<file path="src/rtl/dea_frame_sequencer_if.sv">
// Bus bundle between the DEA frame sequencer, the UART byte handshakes and the
// three byte buffers (data, key, result).
interface dea_frame_sequencer_if #(
  parameter int ADDR_W = 7,
  parameter int KEY_W  = 2
);
  logic [7:0]        Rx_Data;
  logic              Rx_Ready;
  logic              Rx_Ack;
  logic              Tx_Busy;
  logic [7:0]        Tx_Data;
  logic              Tx_Send;
  logic [ADDR_W-1:0] Data_Addr;
  logic              Data_Wr;
  logic [7:0]        Data_RData;
  logic [KEY_W-1:0]  Key_Addr;
  logic              Key_Wr;
  logic [7:0]        Key_RData;
  logic [ADDR_W-1:0] Res_Addr;
  logic              Res_Wr;
  logic [7:0]        Res_WData;
  logic [7:0]        Res_RData;
  logic              Busy;
  logic              Done;
  logic              Error;
  logic [7:0]        Data_Len;

  modport master (
    input  Rx_Data, Rx_Ready, Tx_Busy, Data_RData, Key_RData, Res_RData,
    output Rx_Ack, Tx_Data, Tx_Send, Data_Addr, Data_Wr, Key_Addr, Key_Wr,
           Res_Addr, Res_Wr, Res_WData, Busy, Done, Error, Data_Len
  );

  modport slave (
    output Rx_Data, Rx_Ready, Tx_Busy, Data_RData, Key_RData, Res_RData,
    input  Rx_Ack, Tx_Data, Tx_Send, Data_Addr, Data_Wr, Key_Addr, Key_Wr,
           Res_Addr, Res_Wr, Res_WData, Busy, Done, Error, Data_Len
  );
endinterface

</file>
<file path="src/rtl/dea_frame_sequencer.sv">
// Frame controller for the DEA XOR datapath: receives length/data/key bytes,
// XORs data with a cyclic key into the result buffer and returns the frame.
module dea_frame_sequencer #(
  parameter int MAX_DATA = 100,
  parameter int MAX_KEY  = 3,
  parameter int ADDR_W   = 7,
  parameter int KEY_W    = 2
) (
  input logic                   Clk_100M,
  input logic                   Reset,
  dea_frame_sequencer_if.master bus
);

  localparam logic [7:0] MAX_DATA_B = 8'(MAX_DATA);
  localparam logic [7:0] MAX_KEY_B  = 8'(MAX_KEY);

  typedef enum logic [3:0] {
    IDLE      = 4'd0,
    RX_DATA   = 4'd1,
    RX_KLEN   = 4'd2,
    RX_KEY    = 4'd3,
    ENC_INIT  = 4'd4,
    ENC_A     = 4'd5,
    ENC_B     = 4'd6,
    TXL_SEND  = 4'd7,
    TXL_HI    = 4'd8,
    TXL_LO    = 4'd9,
    TXD_FETCH = 4'd10,
    TXD_SEND  = 4'd11,
    TXD_HI    = 4'd12,
    TXD_LO    = 4'd13
  } state_t;

  state_t            state_r, stateNext_s;
  logic [7:0]        cnt_r, cnt_s;
  logic [7:0]        keyCnt_r, keyCnt_s;
  logic [7:0]        keyLen_r, keyLen_s;
  logic [7:0]        dataLen_r, dataLen_s;
  logic              rxAck_r, rxAck_s;
  logic              txSend_r, txSend_s;
  logic [7:0]        txData_r, txData_s;
  logic [ADDR_W-1:0] dataAddr_r, dataAddr_s;
  logic              dataWr_r, dataWr_s;
  logic [KEY_W-1:0]  keyAddr_r, keyAddr_s;
  logic              keyWr_r, keyWr_s;
  logic [ADDR_W-1:0] resAddr_r, resAddr_s;
  logic              resWr_r, resWr_s;
  logic [7:0]        resWData_r, resWData_s;
  logic              busy_r, busy_s;
  logic              done_r, done_s;
  logic              error_r, error_s;

  logic              rxState_s;
  logic              take_s;
  logic [7:0]        cntInc_s;
  logic [7:0]        keyNext_s;
  logic              lastData_s;
  logic              lastKey_s;

  // Next-state, counter and output-register values for the frame FSM
  always_comb begin
    stateNext_s = state_r;
    cnt_s       = cnt_r;
    keyCnt_s    = keyCnt_r;
    keyLen_s    = keyLen_r;
    dataLen_s   = dataLen_r;
    txData_s    = txData_r;
    dataAddr_s  = dataAddr_r;
    keyAddr_s   = keyAddr_r;
    resAddr_s   = resAddr_r;
    resWData_s  = resWData_r;
    txSend_s    = 1'b0;
    dataWr_s    = 1'b0;
    keyWr_s     = 1'b0;
    resWr_s     = 1'b0;
    done_s      = 1'b0;
    error_s     = 1'b0;

    rxState_s  = (state_r == IDLE) || (state_r == RX_DATA) ||
                 (state_r == RX_KLEN) || (state_r == RX_KEY);
    take_s     = rxState_s && bus.Rx_Ready && !rxAck_r;
    cntInc_s   = cnt_r + 8'd1;
    lastData_s = (cnt_r == (dataLen_r - 8'd1));
    lastKey_s  = (keyCnt_r == (keyLen_r - 8'd1));
    keyNext_s  = lastKey_s ? 8'd0 : (keyCnt_r + 8'd1);

    // Ack rises with the byte it acknowledges and drops once Ready is gone
    if (take_s) begin
      rxAck_s = 1'b1;
    end else if (rxAck_r && !bus.Rx_Ready) begin
      rxAck_s = 1'b0;
    end else begin
      rxAck_s = rxAck_r;
    end

    case (state_r)
      IDLE: begin
        if (take_s) begin
          if ((bus.Rx_Data == 8'd0) || (bus.Rx_Data > MAX_DATA_B)) begin
            error_s = 1'b1;
          end else begin
            dataLen_s   = bus.Rx_Data;
            cnt_s       = 8'd0;
            stateNext_s = RX_DATA;
          end
        end else begin
          stateNext_s = IDLE;
        end
      end
      RX_DATA: begin
        if (take_s) begin
          dataAddr_s = cnt_r[ADDR_W-1:0];
          dataWr_s   = 1'b1;
          if (lastData_s) begin
            cnt_s       = 8'd0;
            stateNext_s = RX_KLEN;
          end else begin
            cnt_s = cntInc_s;
          end
        end else begin
          stateNext_s = RX_DATA;
        end
      end
      RX_KLEN: begin
        if (take_s) begin
          if ((bus.Rx_Data == 8'd0) || (bus.Rx_Data > MAX_KEY_B)) begin
            error_s     = 1'b1;
            stateNext_s = IDLE;
          end else begin
            keyLen_s    = bus.Rx_Data;
            keyCnt_s    = 8'd0;
            stateNext_s = RX_KEY;
          end
        end else begin
          stateNext_s = RX_KLEN;
        end
      end
      RX_KEY: begin
        if (take_s) begin
          keyAddr_s = keyCnt_r[KEY_W-1:0];
          keyWr_s   = 1'b1;
          if (lastKey_s) begin
            stateNext_s = ENC_INIT;
          end else begin
            keyCnt_s = keyCnt_r + 8'd1;
          end
        end else begin
          stateNext_s = RX_KEY;
        end
      end
      // One spare cycle lets the last key write land before the first read
      ENC_INIT: begin
        cnt_s       = 8'd0;
        keyCnt_s    = 8'd0;
        dataAddr_s  = {ADDR_W{1'b0}};
        keyAddr_s   = {KEY_W{1'b0}};
        stateNext_s = ENC_A;
      end
      ENC_A: begin
        stateNext_s = ENC_B;
      end
      ENC_B: begin
        resWr_s    = 1'b1;
        resAddr_s  = cnt_r[ADDR_W-1:0];
        resWData_s = bus.Data_RData ^ bus.Key_RData;
        if (lastData_s) begin
          stateNext_s = TXL_SEND;
        end else begin
          cnt_s       = cntInc_s;
          keyCnt_s    = keyNext_s;
          dataAddr_s  = cntInc_s[ADDR_W-1:0];
          keyAddr_s   = keyNext_s[KEY_W-1:0];
          stateNext_s = ENC_A;
        end
      end
      TXL_SEND: begin
        if (!bus.Tx_Busy) begin
          txSend_s    = 1'b1;
          txData_s    = dataLen_r;
          stateNext_s = TXL_HI;
        end else begin
          stateNext_s = TXL_SEND;
        end
      end
      TXL_HI: begin
        if (bus.Tx_Busy) begin
          stateNext_s = TXL_LO;
        end else begin
          stateNext_s = TXL_HI;
        end
      end
      TXL_LO: begin
        if (!bus.Tx_Busy) begin
          cnt_s       = 8'd0;
          resAddr_s   = {ADDR_W{1'b0}};
          stateNext_s = TXD_FETCH;
        end else begin
          stateNext_s = TXL_LO;
        end
      end
      TXD_FETCH: begin
        stateNext_s = TXD_SEND;
      end
      TXD_SEND: begin
        if (!bus.Tx_Busy) begin
          txSend_s    = 1'b1;
          txData_s    = bus.Res_RData;
          stateNext_s = TXD_HI;
        end else begin
          stateNext_s = TXD_SEND;
        end
      end
      TXD_HI: begin
        if (bus.Tx_Busy) begin
          stateNext_s = TXD_LO;
        end else begin
          stateNext_s = TXD_HI;
        end
      end
      TXD_LO: begin
        if (!bus.Tx_Busy) begin
          if (lastData_s) begin
            done_s      = 1'b1;
            stateNext_s = IDLE;
          end else begin
            cnt_s       = cntInc_s;
            resAddr_s   = cntInc_s[ADDR_W-1:0];
            stateNext_s = TXD_FETCH;
          end
        end else begin
          stateNext_s = TXD_LO;
        end
      end
      default: begin
        stateNext_s = IDLE;
      end
    endcase

    busy_s = (stateNext_s != IDLE);
  end

  // FSM state register
  always_ff @(posedge Clk_100M or posedge Reset) begin
    if (Reset) begin
      state_r <= IDLE;
    end else begin
      state_r <= stateNext_s;
    end
  end

  // Counters and registered outputs
  always_ff @(posedge Clk_100M or posedge Reset) begin
    if (Reset) begin
      cnt_r      <= 8'd0;
      keyCnt_r   <= 8'd0;
      keyLen_r   <= 8'd0;
      dataLen_r  <= 8'd0;
      rxAck_r    <= 1'b0;
      txSend_r   <= 1'b0;
      txData_r   <= 8'd0;
      dataAddr_r <= {ADDR_W{1'b0}};
      dataWr_r   <= 1'b0;
      keyAddr_r  <= {KEY_W{1'b0}};
      keyWr_r    <= 1'b0;
      resAddr_r  <= {ADDR_W{1'b0}};
      resWr_r    <= 1'b0;
      resWData_r <= 8'd0;
      busy_r     <= 1'b0;
      done_r     <= 1'b0;
      error_r    <= 1'b0;
    end else begin
      cnt_r      <= cnt_s;
      keyCnt_r   <= keyCnt_s;
      keyLen_r   <= keyLen_s;
      dataLen_r  <= dataLen_s;
      rxAck_r    <= rxAck_s;
      txSend_r   <= txSend_s;
      txData_r   <= txData_s;
      dataAddr_r <= dataAddr_s;
      dataWr_r   <= dataWr_s;
      keyAddr_r  <= keyAddr_s;
      keyWr_r    <= keyWr_s;
      resAddr_r  <= resAddr_s;
      resWr_r    <= resWr_s;
      resWData_r <= resWData_s;
      busy_r     <= busy_s;
      done_r     <= done_s;
      error_r    <= error_s;
    end
  end

  assign bus.Rx_Ack    = rxAck_r;
  assign bus.Tx_Send   = txSend_r;
  assign bus.Tx_Data   = txData_r;
  assign bus.Data_Addr = dataAddr_r;
  assign bus.Data_Wr   = dataWr_r;
  assign bus.Key_Addr  = keyAddr_r;
  assign bus.Key_Wr    = keyWr_r;
  assign bus.Res_Addr  = resAddr_r;
  assign bus.Res_Wr    = resWr_r;
  assign bus.Res_WData = resWData_r;
  assign bus.Busy      = busy_r;
  assign bus.Done      = done_r;
  assign bus.Error     = error_r;
  assign bus.Data_Len  = dataLen_r;

endmodule

</file>
<file path="src/flat_wrapper.sv">
// flat-port wrapper written by rule: the top's interface ports become plain ports
module dea_frame_sequencer_flat 
#(
  parameter int MAX_DATA = 100,
  parameter int MAX_KEY  = 3,
  parameter int ADDR_W   = 7,
  parameter int KEY_W    = 2
)
  (Clk_100M, Reset, bus_Rx_Data, bus_Rx_Ready, bus_Tx_Busy, bus_Data_RData, bus_Key_RData, bus_Res_RData, bus_Rx_Ack, bus_Tx_Data, bus_Tx_Send, bus_Data_Addr, bus_Data_Wr, bus_Key_Addr, bus_Key_Wr, bus_Res_Addr, bus_Res_Wr, bus_Res_WData, bus_Busy, bus_Done, bus_Error, bus_Data_Len);
  dea_frame_sequencer_if #(.ADDR_W(ADDR_W), .KEY_W(KEY_W)) bus_i ();
  input logic Clk_100M;
  input logic Reset;
  input wire logic [$bits(bus_i.Rx_Data)-1:0] bus_Rx_Data;
  input wire logic [$bits(bus_i.Rx_Ready)-1:0] bus_Rx_Ready;
  input wire logic [$bits(bus_i.Tx_Busy)-1:0] bus_Tx_Busy;
  input wire logic [$bits(bus_i.Data_RData)-1:0] bus_Data_RData;
  input wire logic [$bits(bus_i.Key_RData)-1:0] bus_Key_RData;
  input wire logic [$bits(bus_i.Res_RData)-1:0] bus_Res_RData;
  output wire logic [$bits(bus_i.Rx_Ack)-1:0] bus_Rx_Ack;
  output wire logic [$bits(bus_i.Tx_Data)-1:0] bus_Tx_Data;
  output wire logic [$bits(bus_i.Tx_Send)-1:0] bus_Tx_Send;
  output wire logic [$bits(bus_i.Data_Addr)-1:0] bus_Data_Addr;
  output wire logic [$bits(bus_i.Data_Wr)-1:0] bus_Data_Wr;
  output wire logic [$bits(bus_i.Key_Addr)-1:0] bus_Key_Addr;
  output wire logic [$bits(bus_i.Key_Wr)-1:0] bus_Key_Wr;
  output wire logic [$bits(bus_i.Res_Addr)-1:0] bus_Res_Addr;
  output wire logic [$bits(bus_i.Res_Wr)-1:0] bus_Res_Wr;
  output wire logic [$bits(bus_i.Res_WData)-1:0] bus_Res_WData;
  output wire logic [$bits(bus_i.Busy)-1:0] bus_Busy;
  output wire logic [$bits(bus_i.Done)-1:0] bus_Done;
  output wire logic [$bits(bus_i.Error)-1:0] bus_Error;
  output wire logic [$bits(bus_i.Data_Len)-1:0] bus_Data_Len;
  assign bus_i.Rx_Data = bus_Rx_Data;
  assign bus_i.Rx_Ready = bus_Rx_Ready;
  assign bus_i.Tx_Busy = bus_Tx_Busy;
  assign bus_i.Data_RData = bus_Data_RData;
  assign bus_i.Key_RData = bus_Key_RData;
  assign bus_i.Res_RData = bus_Res_RData;
  assign bus_Rx_Ack = bus_i.Rx_Ack;
  assign bus_Tx_Data = bus_i.Tx_Data;
  assign bus_Tx_Send = bus_i.Tx_Send;
  assign bus_Data_Addr = bus_i.Data_Addr;
  assign bus_Data_Wr = bus_i.Data_Wr;
  assign bus_Key_Addr = bus_i.Key_Addr;
  assign bus_Key_Wr = bus_i.Key_Wr;
  assign bus_Res_Addr = bus_i.Res_Addr;
  assign bus_Res_Wr = bus_i.Res_Wr;
  assign bus_Res_WData = bus_i.Res_WData;
  assign bus_Busy = bus_i.Busy;
  assign bus_Done = bus_i.Done;
  assign bus_Error = bus_i.Error;
  assign bus_Data_Len = bus_i.Data_Len;
  dea_frame_sequencer #(.MAX_DATA(MAX_DATA), .MAX_KEY(MAX_KEY), .ADDR_W(ADDR_W), .KEY_W(KEY_W)) u_core (.Clk_100M(Clk_100M), .Reset(Reset), .bus(bus_i));
endmodule
</file>
<file path="config.mk">
export PLATFORM = ihp-sg13g2
export DESIGN_NAME = dea_frame_sequencer_flat
export DESIGN_NICKNAME = d
export VERILOG_FILES = /design/src/rtl/dea_frame_sequencer_if.sv /design/src/rtl/dea_frame_sequencer.sv /design/src/flat_wrapper.sv
export SDC_FILE = /design/constraint.sdc
export NUM_CORES = 1
export LEC_CHECK = 0
export ABC_AREA = 1
export BUFFER_PORTS_ARGS = -buffer_cell sg13g2_buf_2
export CAP_MARGIN = 20
export CORE_MARGIN = 22
export CORE_UTILIZATION = 57
export DETAILED_ROUTE_END_ITERATION = 10
export PLACE_DENSITY = 0.82
export SLEW_MARGIN = 40
export SYNTH_ARGS = -nofsm -noshare
export SYNTH_HDL_FRONTEND = slang
export SYNTH_SLANG_ARGS = --single-unit
</file>
<file path="constraint.sdc">
create_clock -name Clk_100M -period 3 [get_ports Clk_100M]
set_input_delay 0.9 -clock Clk_100M [delete_from_list [all_inputs] [get_ports Clk_100M]]
set_output_delay 0.9 -clock Clk_100M [all_outputs]
set_load 0.005 [all_outputs]
</file>
==> results.tsv <==
stage	metric	value	unit
routing	# DRC	0	
sta	Final Skew	0.00672	ns
placed_design	hpwl dp	13.0	mm
global_routing	first-pass GRT wire length	24.8	mm
routing	post-DR wirelength/cell	24.1	um
synthesis	Synth area leaders	dfrbpq_1 47%, nand2_1 9.5%, nor2_1 6.8%, o21ai_1 6.1%, xnor2_1 4.4%	
die	Die H	161	um
clocking	Hold Buf Count CTS	0	
final_layout	layout cell share with drive strength beyond 1	19.8	%
setup_path	Worst EP required	3.20	ns
routing	routed wl Metal4	709	um
setup_path	CP arrival	2.30	ns
synthesis	Synth Instances	545	
clocking	CTS Sinks	76	
clocking	TritonCTS Buffers	17	
final_layout	fill count	647	
routing	DR vias/cell	5.96	
clocking	# H-tree levels	4	
sta	worst slew pin tran	0.379	ns
die	Core Region	13300	um^2
clocking	CTS tree	done	
routing	DRT Wirelength	16.0	mm
setup_path	family with the most delay on the worst path	simple AND/OR/NAND/NOR gates	
routing	via count	3953	
global_routing	initial antenna violation count	0	
power_and_ir_drop	Peak VDD IR	5.43	mV
synthesis	Top FF cell, synth	dfrbpq_1	
routing	initial DRC count	280	
setup_path	crit-path max FO	8	
final_layout	Post-Layout Inst Area	9050	um^2
sta	hold_ws	0.288	ns
final_layout	antenna diode count	0	
sta	final hold violation count	0	
synthesis	XOR/XNOR Fraction of Synth Area	5.37	%
synthesis	cell taking the most area after synthesis	dfrbpq_1	
final_layout	nets@finish	697	
setup_path	slowest stage cell, crit path	buf_1	
power_and_ir_drop	PwrDens	395	nW/um^2
synthesis	Synth top area share	47.5	%
hold_path	worst hold path class	register to register	
setup_path	Buffers & Inverters on Critical Path	3	
clocking	Worst-path clk slew	0.03	ns
sta	setup TNS	0	ns
power_and_ir_drop	Leak	317	nW
flow_run	Max Cap Viol	0	
synthesis	YS warnings	1	
setup_path	CP peak stage delay	0.20	ns
synthesis	count leader, synth	nand2_1	
clocking	post-CTS sizing	0	
outcome	status	finished with violations	
die	n_taps	0	
setup_path	Critical Path, Cell by Cell	buf_2, nor2b_1, nand2_2, nor3_1, nand2_1, inv_2, nor2_1, nor3_2, buf_1, nand2_1, o21ai_1	
synthesis	top post-synthesis cells by count	103 x nand2_1, 76 x dfrbpq_1, 74 x nor2_1	
routing	Metal3 routed WL	6.37	mm
sta	setup repair after global routing missed its margin	no	
synthesis	mux cell area share after synthesis	2.31	%
die	Chip Width	161	um
global_routing	grt total ovfl	0	
outcome	failing checks	max-fanout violations	
setup_path	CP most frequent cell	nand2_1	
die	die area	26000	um^2
sta	Final Setup Violations	0	
sta	crit share post-route	69.9	%
clocking	root buffer cell	buf_4	
synthesis	simple logic cell fraction of the synthesized area	27.7	%
die	starting density of the core	59.1	%
synthesis	Yosys cell types	30	
synthesis	Avg Inst Size Synth	14.4	um^2
clocking	Worst-Skew Late Latency	0.34	ns
placed_design	Post-Place Cell Area	8640	um^2
setup_path	critical path class	input port to register	
sta	f_max	477	MHz
sta	Max transition margin	84.9	%
die	I/O pins	84	
sta	Slew Limit Fails	0	
setup_path	CP startpoint kind	input port	
placed_design	Placer Congestion	0.563	
routing	Metal2 Wirelength	8.89	mm
synthesis	sequential share of the synthesized area	47.5	%
routing	post-route ant nets	0	
clocking	postcts setup bufs	0	
sta	max-fanout violation count	1	
synthesis	Compound-Gate Fraction of Synth Area	10.5	%
synthesis	cell area after synthesis	7850	um^2
synthesis	Synth Register Bits	76	
global_routing	vias in the first global route	3881	
synthesis	syn_nets	581	
clocking	clk buf depth	2	
sta	clock period minus worst slack	2.10	ns
placed_design	Port-buffer cells	83	
setup_path	nature of the critical path endpoint	register	
synthesis	combinational family with the most area after synthesis	simple AND/OR/NAND/NOR gates	
final_layout	area grow syn2layout	15.4	%
global_routing	pin count of the biggest net entering global routing	17	
routing	first-pass detailed-route iteration total	4	
global_routing	Total GRT Usage	8.39	%
die	floorplan row count	30	
-- power breakdown --
part           internal (W)  switching (W)  total (W)
clock network      0.000406       0.000271   0.000677
registers           0.00173       0.000137    0.00187
logic              0.000418       0.000609    0.00103
total               0.00256        0.00102    0.00357
-- kinds of logic (layout without fill, tap and decap cells) --
| group | after synthesis | count (layout) |
|---|---|---|
| xor+xnor | 29 | 29 |
| compound gates | 87 | 87 |
| simple gates | 266 | 266 |
| mux | 10 | 10 |
| flops | 76 | 76 |
| buf+inv | 77 | 195 |
-- worst reg2reg max path: cells and delay by family, from the launching register on --
| kind | cells | stage delay [ns] |
|---|---|---|
| AOI/OAI and AO/OA | 1 | 0.10 |
| DFF | 1 | 0.28 |
| and+or+nand+nor | 6 | 0.62 |
| buffers and inverters | 6 | 0.69 |
-- through the flow --
| stage | setup WS (ns) | util [%] | instances | total power [W] |
|---|---|---|---|---|
| floorplan | 0.571 | - | 545 | 0.00256 |
| global placement | 0.722 | 65.0 | 642 | 0.00286 |
| detailed placement | 0.600 | 65.0 | 642 | 0.00291 |
| CTS | 0.949 | 68.2 | 663 | 0.00359 |
| global route | 0.762 | 68.2 | 663 | 0.00376 |
| finish | 0.903 | 68.2 | 663 | 0.00357 |
-- final timing paths --
kind,startpoint,endpoint,slack (ns),cells after the start
max in group asynchronous,Reset,u_core.bus.Data_Len[0],1.53,5
min reg2reg,u_core.keyLen_r[7],u_core.keyLen_r[7],0.29,1
min,u_core.keyLen_r[7],u_core.keyLen_r[7],0.29,1
min in group asynchronous,Reset,u_core.keyCnt_r[4],0.81,2
max,bus_Rx_Ready,u_core.keyCnt_r[7],0.90,11
max reg2reg,u_core.state_r[0],u_core.cnt_r[3],1.18,13
-- sequential cells by signal, indices dropped and copies added (netlist names) --
register,flops
u_core.bus.Key_Wr,1
u_core.bus.Res_Addr,7
u_core.bus.Tx_Data,8
u_core.bus.Done,1
u_core.bus.Data_Len,8
u_core.bus.Res_Wr,1
u_core.bus.Key_Addr,2
u_core.bus.Data_Addr,7
u_core.state_r,4
u_core.cnt_r,8
u_core.bus.Error,1
u_core.bus.Busy,1
u_core.bus.Tx_Send,1
u_core.bus.Res_WData,8
u_core.bus.Data_Wr,1
u_core.keyLen_r,8
u_core.keyCnt_r,8
u_core.bus.Rx_Ack,1
-- per-layer routing --
metal	track usage (%)	vias to the layer above	share of wire, %
Metal1	-	2055	-
Metal2	23.0	1762	56
Metal3	11.8	136	40
Metal4	0.158	0	4.4
Metal5	0	-	0
-- layout make-up --
type	count	area [um^2]	share of cell area, %
Sequential cell	76	3720	41.1
Timing Repair Buffer	114	978	10.8
Clock inverter	4	21.8	0.241
Multi-Input combinational cell	392	3600	39.8
Inverter	60	336	3.71
Clock buffer	17	392	4.33
-- layout by cell type (no fill, tap or decap), types with 16 or more instances in the layout --
master	count
inv_1	59
nand2_1	103
a21oi_1	19
buf_8	16
xnor2_1	24
buf_2	83
nor2_1	74
nand3_1	29
dfrbpq_1	76
buf_1	31
o21ai_1	53
No activity file was read; power rests on OpenSTA's default activity.
